--- config.mk ---
export PLATFORM = asap7
export DESIGN_NAME = data_fast_enable
export DESIGN_NICKNAME = d
export VERILOG_FILES = /design/src/rtl/data_fast_enable.sv
export SDC_FILE = /design/constraint.sdc
export NUM_CORES = 1
export LEC_CHECK = 0
export BUFFER_PORTS_ARGS = -buffer_cell BUFx2_ASAP7_75t_R
export CAP_MARGIN = 20
export CORE_MARGIN = 0.75
export CORE_UTILIZATION = 25
export CORNER = TC
export DETAILED_ROUTE_END_ITERATION = 16
export HOLD_SLACK_MARGIN = 3.0
export SLEW_MARGIN = 20
export SYNTH_ARGS = -nofsm -noshare
export SYNTH_HDL_FRONTEND = slang
export SYNTH_SLANG_ARGS = --single-unit
--- constraint.sdc ---
# times in ps, capacitances in fF
create_clock -name clk -period 353 [get_ports clk]
set_clock_uncertainty 5 [all_clocks]
set_input_delay 70.6 -clock clk [delete_from_list [all_inputs] [get_ports clk]]
set_output_delay 70.6 -clock clk [all_outputs]
set_load 3 [all_outputs]
--- src/rtl/data_fast_enable.sv ---
// Paces bursty single-cycle fast_enable requests into slow_enable pulses spaced
// at least DIV clocks apart, queuing the excess in a saturating pending counter.
module data_fast_enable #(
    parameter int DIV   = 8,
    parameter int CNT_W = 4
) (
    input  logic             clk,
    input  logic             rst,
    input  logic             fast_enable,
    input  logic             clear_overflow,
    output logic             slow_enable,
    output logic [CNT_W-1:0] pending,
    output logic             busy,
    output logic             overflow
);

    localparam int               TMR_W      = $clog2(DIV) + 1;
    localparam logic [CNT_W-1:0] CNT_MAX    = '1;
    localparam logic [TMR_W-1:0] TMR_RELOAD = TMR_W'(DIV - 1);

    logic             slow_q, slow_d;
    logic [CNT_W-1:0] pending_q, pending_d;
    logic [TMR_W-1:0] timer_q, timer_d;
    logic             overflow_q, overflow_d;
    logic             go;
    logic             drop;

    always_comb begin
        slow_d     = 1'b0;
        pending_d  = pending_q;
        timer_d    = timer_q;
        overflow_d = overflow_q;
        drop       = 1'b0;
        go         = (timer_q == '0) && ((pending_q != '0) || fast_enable);

        if (go) begin
            slow_d  = 1'b1;
            timer_d = TMR_RELOAD;
            // A request arriving on a drain cycle replaces the one issued.
            if (!fast_enable) begin
                pending_d = pending_q - CNT_W'(1);
            end
        end else begin
            if (timer_q != '0) begin
                timer_d = timer_q - TMR_W'(1);
            end
            if (fast_enable) begin
                if (pending_q == CNT_MAX) begin
                    drop = 1'b1;
                end else begin
                    pending_d = pending_q + CNT_W'(1);
                end
            end
        end

        if (drop) begin
            overflow_d = 1'b1;
        end else if (clear_overflow) begin
            overflow_d = 1'b0;
        end
    end

    always_ff @(posedge clk) begin
        if (rst) begin
            slow_q     <= 1'b0;
            pending_q  <= '0;
            timer_q    <= '0;
            overflow_q <= 1'b0;
        end else begin
            slow_q     <= slow_d;
            pending_q  <= pending_d;
            timer_q    <= timer_d;
            overflow_q <= overflow_d;
        end
    end

    assign slow_enable = slow_q;
    assign pending     = pending_q;
    assign overflow    = overflow_q;
    assign busy        = (pending_q != '0) || (timer_q != '0);

endmodule

==> impl_metrics.json, run 1 <==
{
  "worstMarginPinSlew_ps": 70.7,
  "postRouteAntennaNets": 0,
  "grt_pass1_vias": 586,
  "tns_ps": 0,
  "ys_types": 27,
  "max_slew_margin_pct": 77.9,
  "outcome": "completed",
  "rows": 21,
  "hold_depth": 3,
  "cts_buffer_depth": 2,
  "cts_tree": "built",
  "critical_path_arrival_ps": 214,
  "synth_top_area_cell": "DFFHQNx1",
  "worstPathRequired_ps": 277,
  "synth_top_area_share_pct": 33.6,
  "ys_seq_area_share_pct": 33.6,
  "wl_per_cell_um": 1.29,
  "p_leak_uw": 0.00761,
  "endpoint_kind": "output port",
  "clkLatencyLatePin_ps": 41,
  "die_height_um": 7.39,
  "drive_above_1_share_pct": 38.2,
  "routed_wl_um": 152,
  "drtPass1Iterations": 2,
  "initial_core_util_pct": 26.2,
  "overflow": 0,
  "reg2reg_setup_slack_ps": 120,
  "hold_buffers": 0,
  "p_seq_share_pct": 36.0,
  "syn-cell-area_um2": 8.68,
  "worstRegToRegCells": 4,
  "max_stage_delay_ps": 80,
  "cp_max_fo": 8,
  "crit_start": "pending[1]",
  "p_per_area_nw_per_um2": 16700,
  "rsz0062_at_grt": "false",
  "pwr-share-comb_pct": 49.0,
  "rr_endpoint": "pending[2]",
  "num_vias": 623,
  "sw_frac_of_total_pct": 41.4,
  "cts-resized-gates": 0,
  "finalSetupViolations": 0,
  "gp_congestion": 0.466,
  "vias_per_cell": 5.28,
  "num-fill-cells": 171,
  "wl_m2_um": 60,
  "hold_end": "overflow",
  "power_uw": 175,
  "netlist_top_cells_area": "DFFHQNx1 (34%), AOI211x1 (8.1%), INVx1 (4.5%)",
  "setup_ws_ps": 63.7,
  "layout_min_cycle_time_ps": 289,
  "cts_root_buffer": "BUFx2",
  "syn_inst": 66,
  "h-tree-depth": 1,
  "regArea_um2": 2.92,
  "gr-usage-all-layers_pct": 4.10,
  "drcViolationCount": 0,
  "switchingPower_uw": 72.3,
  "cts_buffers": 3,
  "cts_setup_buffers": 0,
  "fp.dieW_um": 7.39,
  "period_share_pct": 82.0,
  "clkPwrFrac_pct": 15.0,
  "grt_pass1_wl_um": 259,
  "internal-power_uw": 102,
  "maxCapViolCount": 0,
  "crit_type": "reg -> out",
  "cts.clk_slew.worst_paths_ps": 21,
  "crit_chain": "AND4x2 > NAND2x1 > BUFx2",
  "detailedPlace.worstSlack_ps": 113,
  "core_region_area_um2": 33.1,
  "slowest_stage": "DFFHQNx1",
  "synth_seq_cells": 10,
  "antennaDiodeCount": 0,
  "multi_input_area_um2": 4.71,
  "cts_sinks": 10,
  "startpoint_type": "flop",
  "nets": 81,
  "port_buffers": 10,
  "wl_m3_um": 73,
  "ys_warn_count": 1,
  "hold_path.class": "in -> reg",
  "die_area_um2": 54.6,
  "grt_start_max_net_pins": 12,
  "io_pins": 11,
  "most-common-layout-cells": "BUFx2 (13), DFFHQNx1 (10), INVx1 (9)",
  "layout_commonest_cell": "BUFx2",
  "area_growth_pct": 20.8,
  "syn_nets": 70,
  "avgSynthCellArea_um2": 0.131,
  "slew_viol_final": 0,
  "m4WireLength_um": 9,
  "r2r-start": "pending[0]",
  "max_freq_ghz": 3.46,
  "worstHoldStart": "clear_overflow",
  "dp_hpwl_um": 113,
  "ir_drop_uv": 4180,
  "drtIter0Drc": 10,
  "hold_viol": 0
}
[power groups by stage]
| stage | logic, uW | clock network [uW] | registers [uW] |
|---|---|---|---|
| final | 85.6 | 26.2 | 62.8 |
| after global routing | 90.7 | 27.9 | 63.6 |
| after CTS | 86.1 | 26.5 | 62.6 |
| after detailed placement | 85.5 | 0 | 63.9 |
| after global placement | 85.7 | 0 | 63.8 |
| after floorplan | 87.0 | 0 | 58.3 |
[cells in the mapped netlist]
master,n
NAND2x1,4
AO31x2,1
AOI221x1,1
AOI21x1,1
AO21x1,3
OR3x1,2
OA21x2,2
INVx1,9
AO32x1,2
BUFx4f,1
NOR2x1,3
BUFx2,1
AND4x2,2
AOI211x1,4
AND2x4,1
OR4x1,3
BUFx6f,2
XNOR2x2,1
DFFHQNx1,10
INVx2,3
OA22x2,1
OAI21x1,1
AND4x1,1
OA211x2,3
AND3x1,2
OR2x2,1
AO221x1,1
[metal layers]
metal	up-vias	part of all wire, %	track usage (%)
M1	254	-	-
M2	330	39	8.20
M3	28	48	7.36
M4	11	5.9	2.49
M5	0	4.6	2.28
M6	0	0	0
M7	-	0	0
[final cells by class]
class / instances / area share [%]
sequential: 10 / 27.8
multi-input combinational: 40 / 44.9
clock buffer: 4 / 3.20
tap: 42 / 11.7
timing repair buffer: 10 / 6.95
inverter: 12 / 5.42
[registers in the layout, indices dropped and copies added (netlist names)]
signal and cells:
overflow 1, slow_enable 1, pending 4, timer_q 4
[cells by family (layout without fill, tap and decap cells)]
logic type	after synthesis	count (layout)	share of synthesized area [%]
AO/OA/AOI/OAI	20	20	31.3
XOR/XNOR	1	1	1.85
buffers and inverters	16	26	12.1
flip-flops	10	10	33.6
AND/OR/NAND/NOR	19	19	21.2
[critical path: cells and delay by family (launching register included)]
| kind | cells | cell delay [ps] |
|---|---|---|
| flip-flops | 1 | 80 |
| buffers and inverters | 1 | 24 |
| AND/OR/NAND/NOR | 2 | 67 |
[how the worst max path moves through the flow]
stage	end	slack (ps)	depth (start not counted)
after floorplan	busy	134	3
after global placement	busy	113	3
after detailed placement	busy	113	3
after CTS	busy	64	3
after global routing	busy	56	3
final	busy	64	3
[stage by stage]
step / hold slack (ps) / util (%) / cell area, um2 / instances
global placement: 60.8 / 30.7 / 10.1 / 114
finish: 46.7 / 31.7 / 10.5 / 118
CTS: 46.8 / 31.7 / 10.5 / 118
global route: 46.6 / 31.7 / 10.5 / 118
floorplan: 58.1 / - / 8.68 / 66
detailed placement: 60.9 / 30.7 / 10.1 / 114
(Power assumes the default switching activity.)
==> run 2, diff against run 1 <==
==> constraint.sdc (replaced) <==
# times in ps, capacitances in fF
create_clock -name clk -period 240 [get_ports clk]
set_clock_uncertainty 5 [all_clocks]
set_input_delay 48 -clock clk [delete_from_list [all_inputs] [get_ports clk]]
set_output_delay 48 -clock clk [all_outputs]
set_load 3 [all_outputs]
==> impl_metrics.json, run 2 (same netlist as run 1, synthesis figures left out) <==
{
  "crit_start": "pending[2]",
  "die_area_um2": 54.6,
  "cts_buffer_depth": 2,
  "cts.clk_slew.worst_paths_ps": 18,
  "core_region_area_um2": 33.1,
  "nets": 90,
  "clkLatencyLatePin_ps": 39,
  "rows": 21,
  "postRouteAntennaNets": 0,
  "fp.dieW_um": 7.39,
  "wl_per_cell_um": 1.25,
  "h-tree-depth": 1,
  "cts_buffers": 3,
  "cts_sinks": 10,
  "rsz0062_at_grt": "false",
  "antennaDiodeCount": 0,
  "worstMarginPinSlew_ps": 48.6,
  "port_buffers": 10,
  "max_freq_ghz": 4.30,
  "gp_congestion": 0.464,
  "max_slew_margin_pct": 84.8,
  "layout_min_cycle_time_ps": 232,
  "drtPass1Iterations": 1,
  "hold_depth": 3,
  "worstPathRequired_ps": 187,
  "cts_root_buffer": "BUFx2",
  "slowest_stage": "DFFHQNx1",
  "reg2reg_setup_slack_ps": 13,
  "slew_viol_final": 0,
  "ir_drop_uv": 8540,
  "overflow": 0,
  "drtIter0Drc": 0,
  "crit_chain": "AND4x2 > NAND2x1 > BUFx3",
  "most-common-layout-cells": "BUFx2 (12), BUFx3 (10), DFFHQNx1 (10)",
  "r2r-start": "timer_q[1]",
  "drcViolationCount": 0,
  "gr-usage-all-layers_pct": 4.16,
  "vias_per_cell": 5.37,
  "max_stage_delay_ps": 57,
  "endpoint_kind": "output port",
  "stdcell_count": 126,
  "initial_core_util_pct": 26.2,
  "place_area_um2": 10.7,
  "routed_wl_um": 158,
  "num_vias": 677,
  "finalSetupViolations": 0,
  "io_pins": 11,
  "drive_above_1_share_pct": 44.0,
  "maxCapViolCount": 0,
  "grt_pass1_vias": 616,
  "startpoint_type": "flop",
  "grt_start_max_net_pins": 11,
  "hold_path.class": "in -> reg",
  "period_share_pct": 96.8,
  "rr_endpoint": "pending[3]",
  "dpl.cell_count": 120,
  "hold_viol": 0,
  "outcome": "completed",
  "worstRegToRegCells": 5,
  "area_growth_pct": 28.7,
  "p_leak_uw": 0.00881,
  "detailedPlace.worstSlack_ps": 16.2,
  "die_height_um": 7.39,
  "dp_hpwl_um": 119,
  "hold_end": "overflow",
  "critical_path_arrival_ps": 179,
  "layout_commonest_cell": "BUFx2",
  "setup_ws_ps": 7.65,
  "crit_type": "reg -> out",
  "fin_area_um2": 11.2,
  "p_per_area_nw_per_um2": 24300,
  "worstHoldStart": "clear_overflow",
  "grt_pass1_wl_um": 267,
  "cts_tree": "built",
  "cp_max_fo": 5,
  "hold_ws_ps": 26.7
}
## run 2: cell count changes in the layout (fill, tap and decap cells not counted)
cell	before	now
BUFx4f	1	0
BUFx2	13	12
BUFx3	0	10
## run 2: final cells by class
type | count | area, um2
multi-input cells | 40 | 4.71
repair buffers | 19 | 1.53
well taps | 42 | 1.22
inverters | 12 | 0.569
flip-flops and latches | 10 | 2.92
clock buffers | 3 | 0.219
fillers | 163 | 21.9
## run 2: worst max-delay path by stage
stage                     cells after the start          to  slack, ps
after floorplan                               5  pending[1]         25
after global placement                        4  pending[1]         19
after detailed placement                      4  pending[1]         16
after CTS                                     3        busy         -1
after global routing                          3        busy          1
final                                         3        busy          8
## run 2: power breakdown
part | internal (uW) | switching, uW | total, uW | leakage (uW)
clock | 12.9 | 16.0 | 28.9 | 0.000205
sequential | 72.1 | 7.57 | 79.7 | 0.00224
combinational | 77.2 | 86.1 | 163 | 0.00637
total | 162 | 110 | 272 | 0.00881
## run 2: timing repair
action | 4_1_cts | 5_1_grt
endpoints found under the setup margin | 1 | 2
setup buffers | 1 | 2
hold buffers | 0 | 0
resized for setup | 1 | 0
pin swaps | 2 | 1
## run 2: layer usage
metal,share of wire (%),GRT usage (%),up-vias,routed length (um)
M7,0,0,-,0
M6,0,0,0,0
M5,6.3,2.62,0,10
M4,3.8,1.37,11,6
M3,48,7.55,28,76
M2,41,9.03,367,65
M1,-,-,271,-
## run 2: worst max-delay path, delay by kind of cell (launching register included)
family | cells | cell delay (ps)
flops | 1 | 57
buf+inv | 1 | 22
simple gates | 2 | 62
## run 2: per-stage QoR
stage	util, %	setup TNS [ps]	power [uW]
6_report	33.8	0	272
5_1_grt	33.8	0	284
4_1_cts	33.2	-0.964	268
3_5_place_dp	32.3	0	235
3_3_place_gp	32.3	0	235
2_1_floorplan	-	0	214
==> run 3, diff against run 2 <==
==> constraint.sdc (replaced) <==
# times in ps, capacitances in fF
create_clock -name clk -period 230 [get_ports clk]
set_clock_uncertainty 5 [all_clocks]
set_input_delay 46 -clock clk [delete_from_list [all_inputs] [get_ports clk]]
set_output_delay 46 -clock clk [all_outputs]
set_load 3 [all_outputs]
==> impl_metrics.json, run 3 (same netlist as run 1, synthesis figures left out) <==
{
  "outcome": "completed",
  "rows": 21,
  "drcViolationCount": 0,
  "grt_start_max_net_pins": 11,
  "h-tree-depth": 1,
  "postRouteAntennaNets": 0,
  "grt_pass1_vias": 648,
  "hold_buffers": 0,
  "worstPathRequired_ps": 179,
  "cts_tree": "built",
  "period_share_pct": 96.7,
  "initial_core_util_pct": 26.2,
  "layout_commonest_cell": "BUFx2",
  "nets": 91,
  "crit_start": "timer_q[0]",
  "cts_buffer_depth": 2,
  "cp_max_fo": 2,
  "hold_path.class": "in -> reg",
  "tns_ps": 0,
  "detailedPlace.worstSlack_ps": 17.1,
  "fp.dieW_um": 7.39,
  "slowest_stage": "DFFHQNx1",
  "layout_min_cycle_time_ps": 222,
  "area_growth_pct": 29.7,
  "cts_root_buffer": "BUFx2",
  "num_vias": 660,
  "crit_chain": "AND4x2 > NAND2x1 > BUFx3",
  "grt_pass1_wl_um": 274,
  "dp_hpwl_um": 125,
  "r2r-start": "timer_q[0]",
  "startpoint_type": "flop",
  "crit_type": "reg -> out",
  "wl_m2_um": 63,
  "die_area_um2": 54.6,
  "fin_area_um2": 11.3,
  "place_area_um2": 10.8,
  "clkLatencyLatePin_ps": 39,
  "rr_endpoint": "pending[3]",
  "max_slew_margin_pct": 85.5,
  "gp_congestion": 0.468,
  "overflow": 0,
  "crit_path_end": "busy",
  "p_leak_uw": 0.00901,
  "routed_wl_um": 162,
  "wl_per_cell_um": 1.28,
  "setup_ws_ps": 7.51,
  "finalSetupViolations": 0,
  "hold_viol": 0,
  "drtIter0Drc": 12,
  "cts_buffers": 3,
  "cts_sinks": 10,
  "endpoint_kind": "output port",
  "ir_drop_uv": 6720,
  "die_height_um": 7.39,
  "io_pins": 11,
  "slew_viol_final": 0,
  "reg2reg_setup_slack_ps": 14,
  "p_per_area_nw_per_um2": 25600,
  "drtPass1Iterations": 2,
  "maxCapViolCount": 0,
  "crit_family": "flip-flops",
  "dpl.cell_count": 121,
  "core_region_area_um2": 33.1,
  "cts.clk_slew.worst_paths_ps": 19,
  "drive_above_1_share_pct": 44.7,
  "max_freq_ghz": 4.49,
  "highest_layer": "M5",
  "worstMarginPinSlew_ps": 46.4,
  "stdcell_count": 127,
  "port_buffers": 10,
  "gr-usage-all-layers_pct": 4.26,
  "m4WireLength_um": 10,
  "worstRegToRegCells": 5,
  "critical_path_arrival_ps": 171,
  "vias_per_cell": 5.20,
  "cp_num_cells": 3,
  "rsz0062_at_grt": "false",
  "max_stage_delay_ps": 58,
  "antennaDiodeCount": 0,
  "path_buf_inv": 1,
  "worstHoldStart": "clear_overflow",
  "most-common-layout-cells": "BUFx2 (12), BUFx3 (11), DFFHQNx1 (10)",
  "power_uw": 288,
  "wl_m3_um": 80
}
[run 3: cell types whose count changed in the layout (fill, tap and decap cells not counted)]
cell,delta
BUFx3,+1
[run 3: power by group]
group | switching (uW) | total [uW] | internal (uW)
registers | 7.03 | 82.3 | 75.2
logic | 92.0 | 175 | 83.4
clock network | 16.8 | 30.3 | 13.4
[run 3: cell type report]
cell class,instances,area (um2)
clock buffers,3,0.219
fillers,174,21.8
inverters,12,0.569
repair buffers,20,1.62
multi-input cells,40,4.71
well taps,42,1.22
flip-flops and latches,10,2.92
[run 3: metal layers]
| metal | vias up | global-route usage [%] |
|---|---|---|
| M6 | 0 | 0 |
| M2 | 354 | 8.42 |
| M1 | 273 | - |
| M5 | 0 | 1.86 |
| M7 | - | 0 |
| M4 | 8 | 2.25 |
| M3 | 25 | 8.36 |
[run 3: what timing repair did]
action,CTS,global route
cloned,0,0
setup endpoints to repair,1,1
pin swaps,2,1
resized for setup,0,1
setup buffers,2,1
[run 3: worst min path at each step]
stage	cells after the start	to
global placement	2	timer_q[3]
detailed placement	2	timer_q[3]
finish	3	overflow
global route	3	overflow
CTS	3	overflow
floorplan	2	overflow
[run 3: worst register-to-register path, stage delays in order, from the launching register on]
cell,delay (ps)
DFFHQNx1,57
AND4x2,27
BUFx3,27
OR2x2,31
OR4x1,40
AOI221x1,15
[run 3: stage by stage]
step	hold WS, ps	utilization, %
floorplan	52.5	-
global placement	60.2	32.5
detailed placement	60.3	32.5
CTS	23.5	33.7
global route	22.8	34.0
finish	24.2	34.0
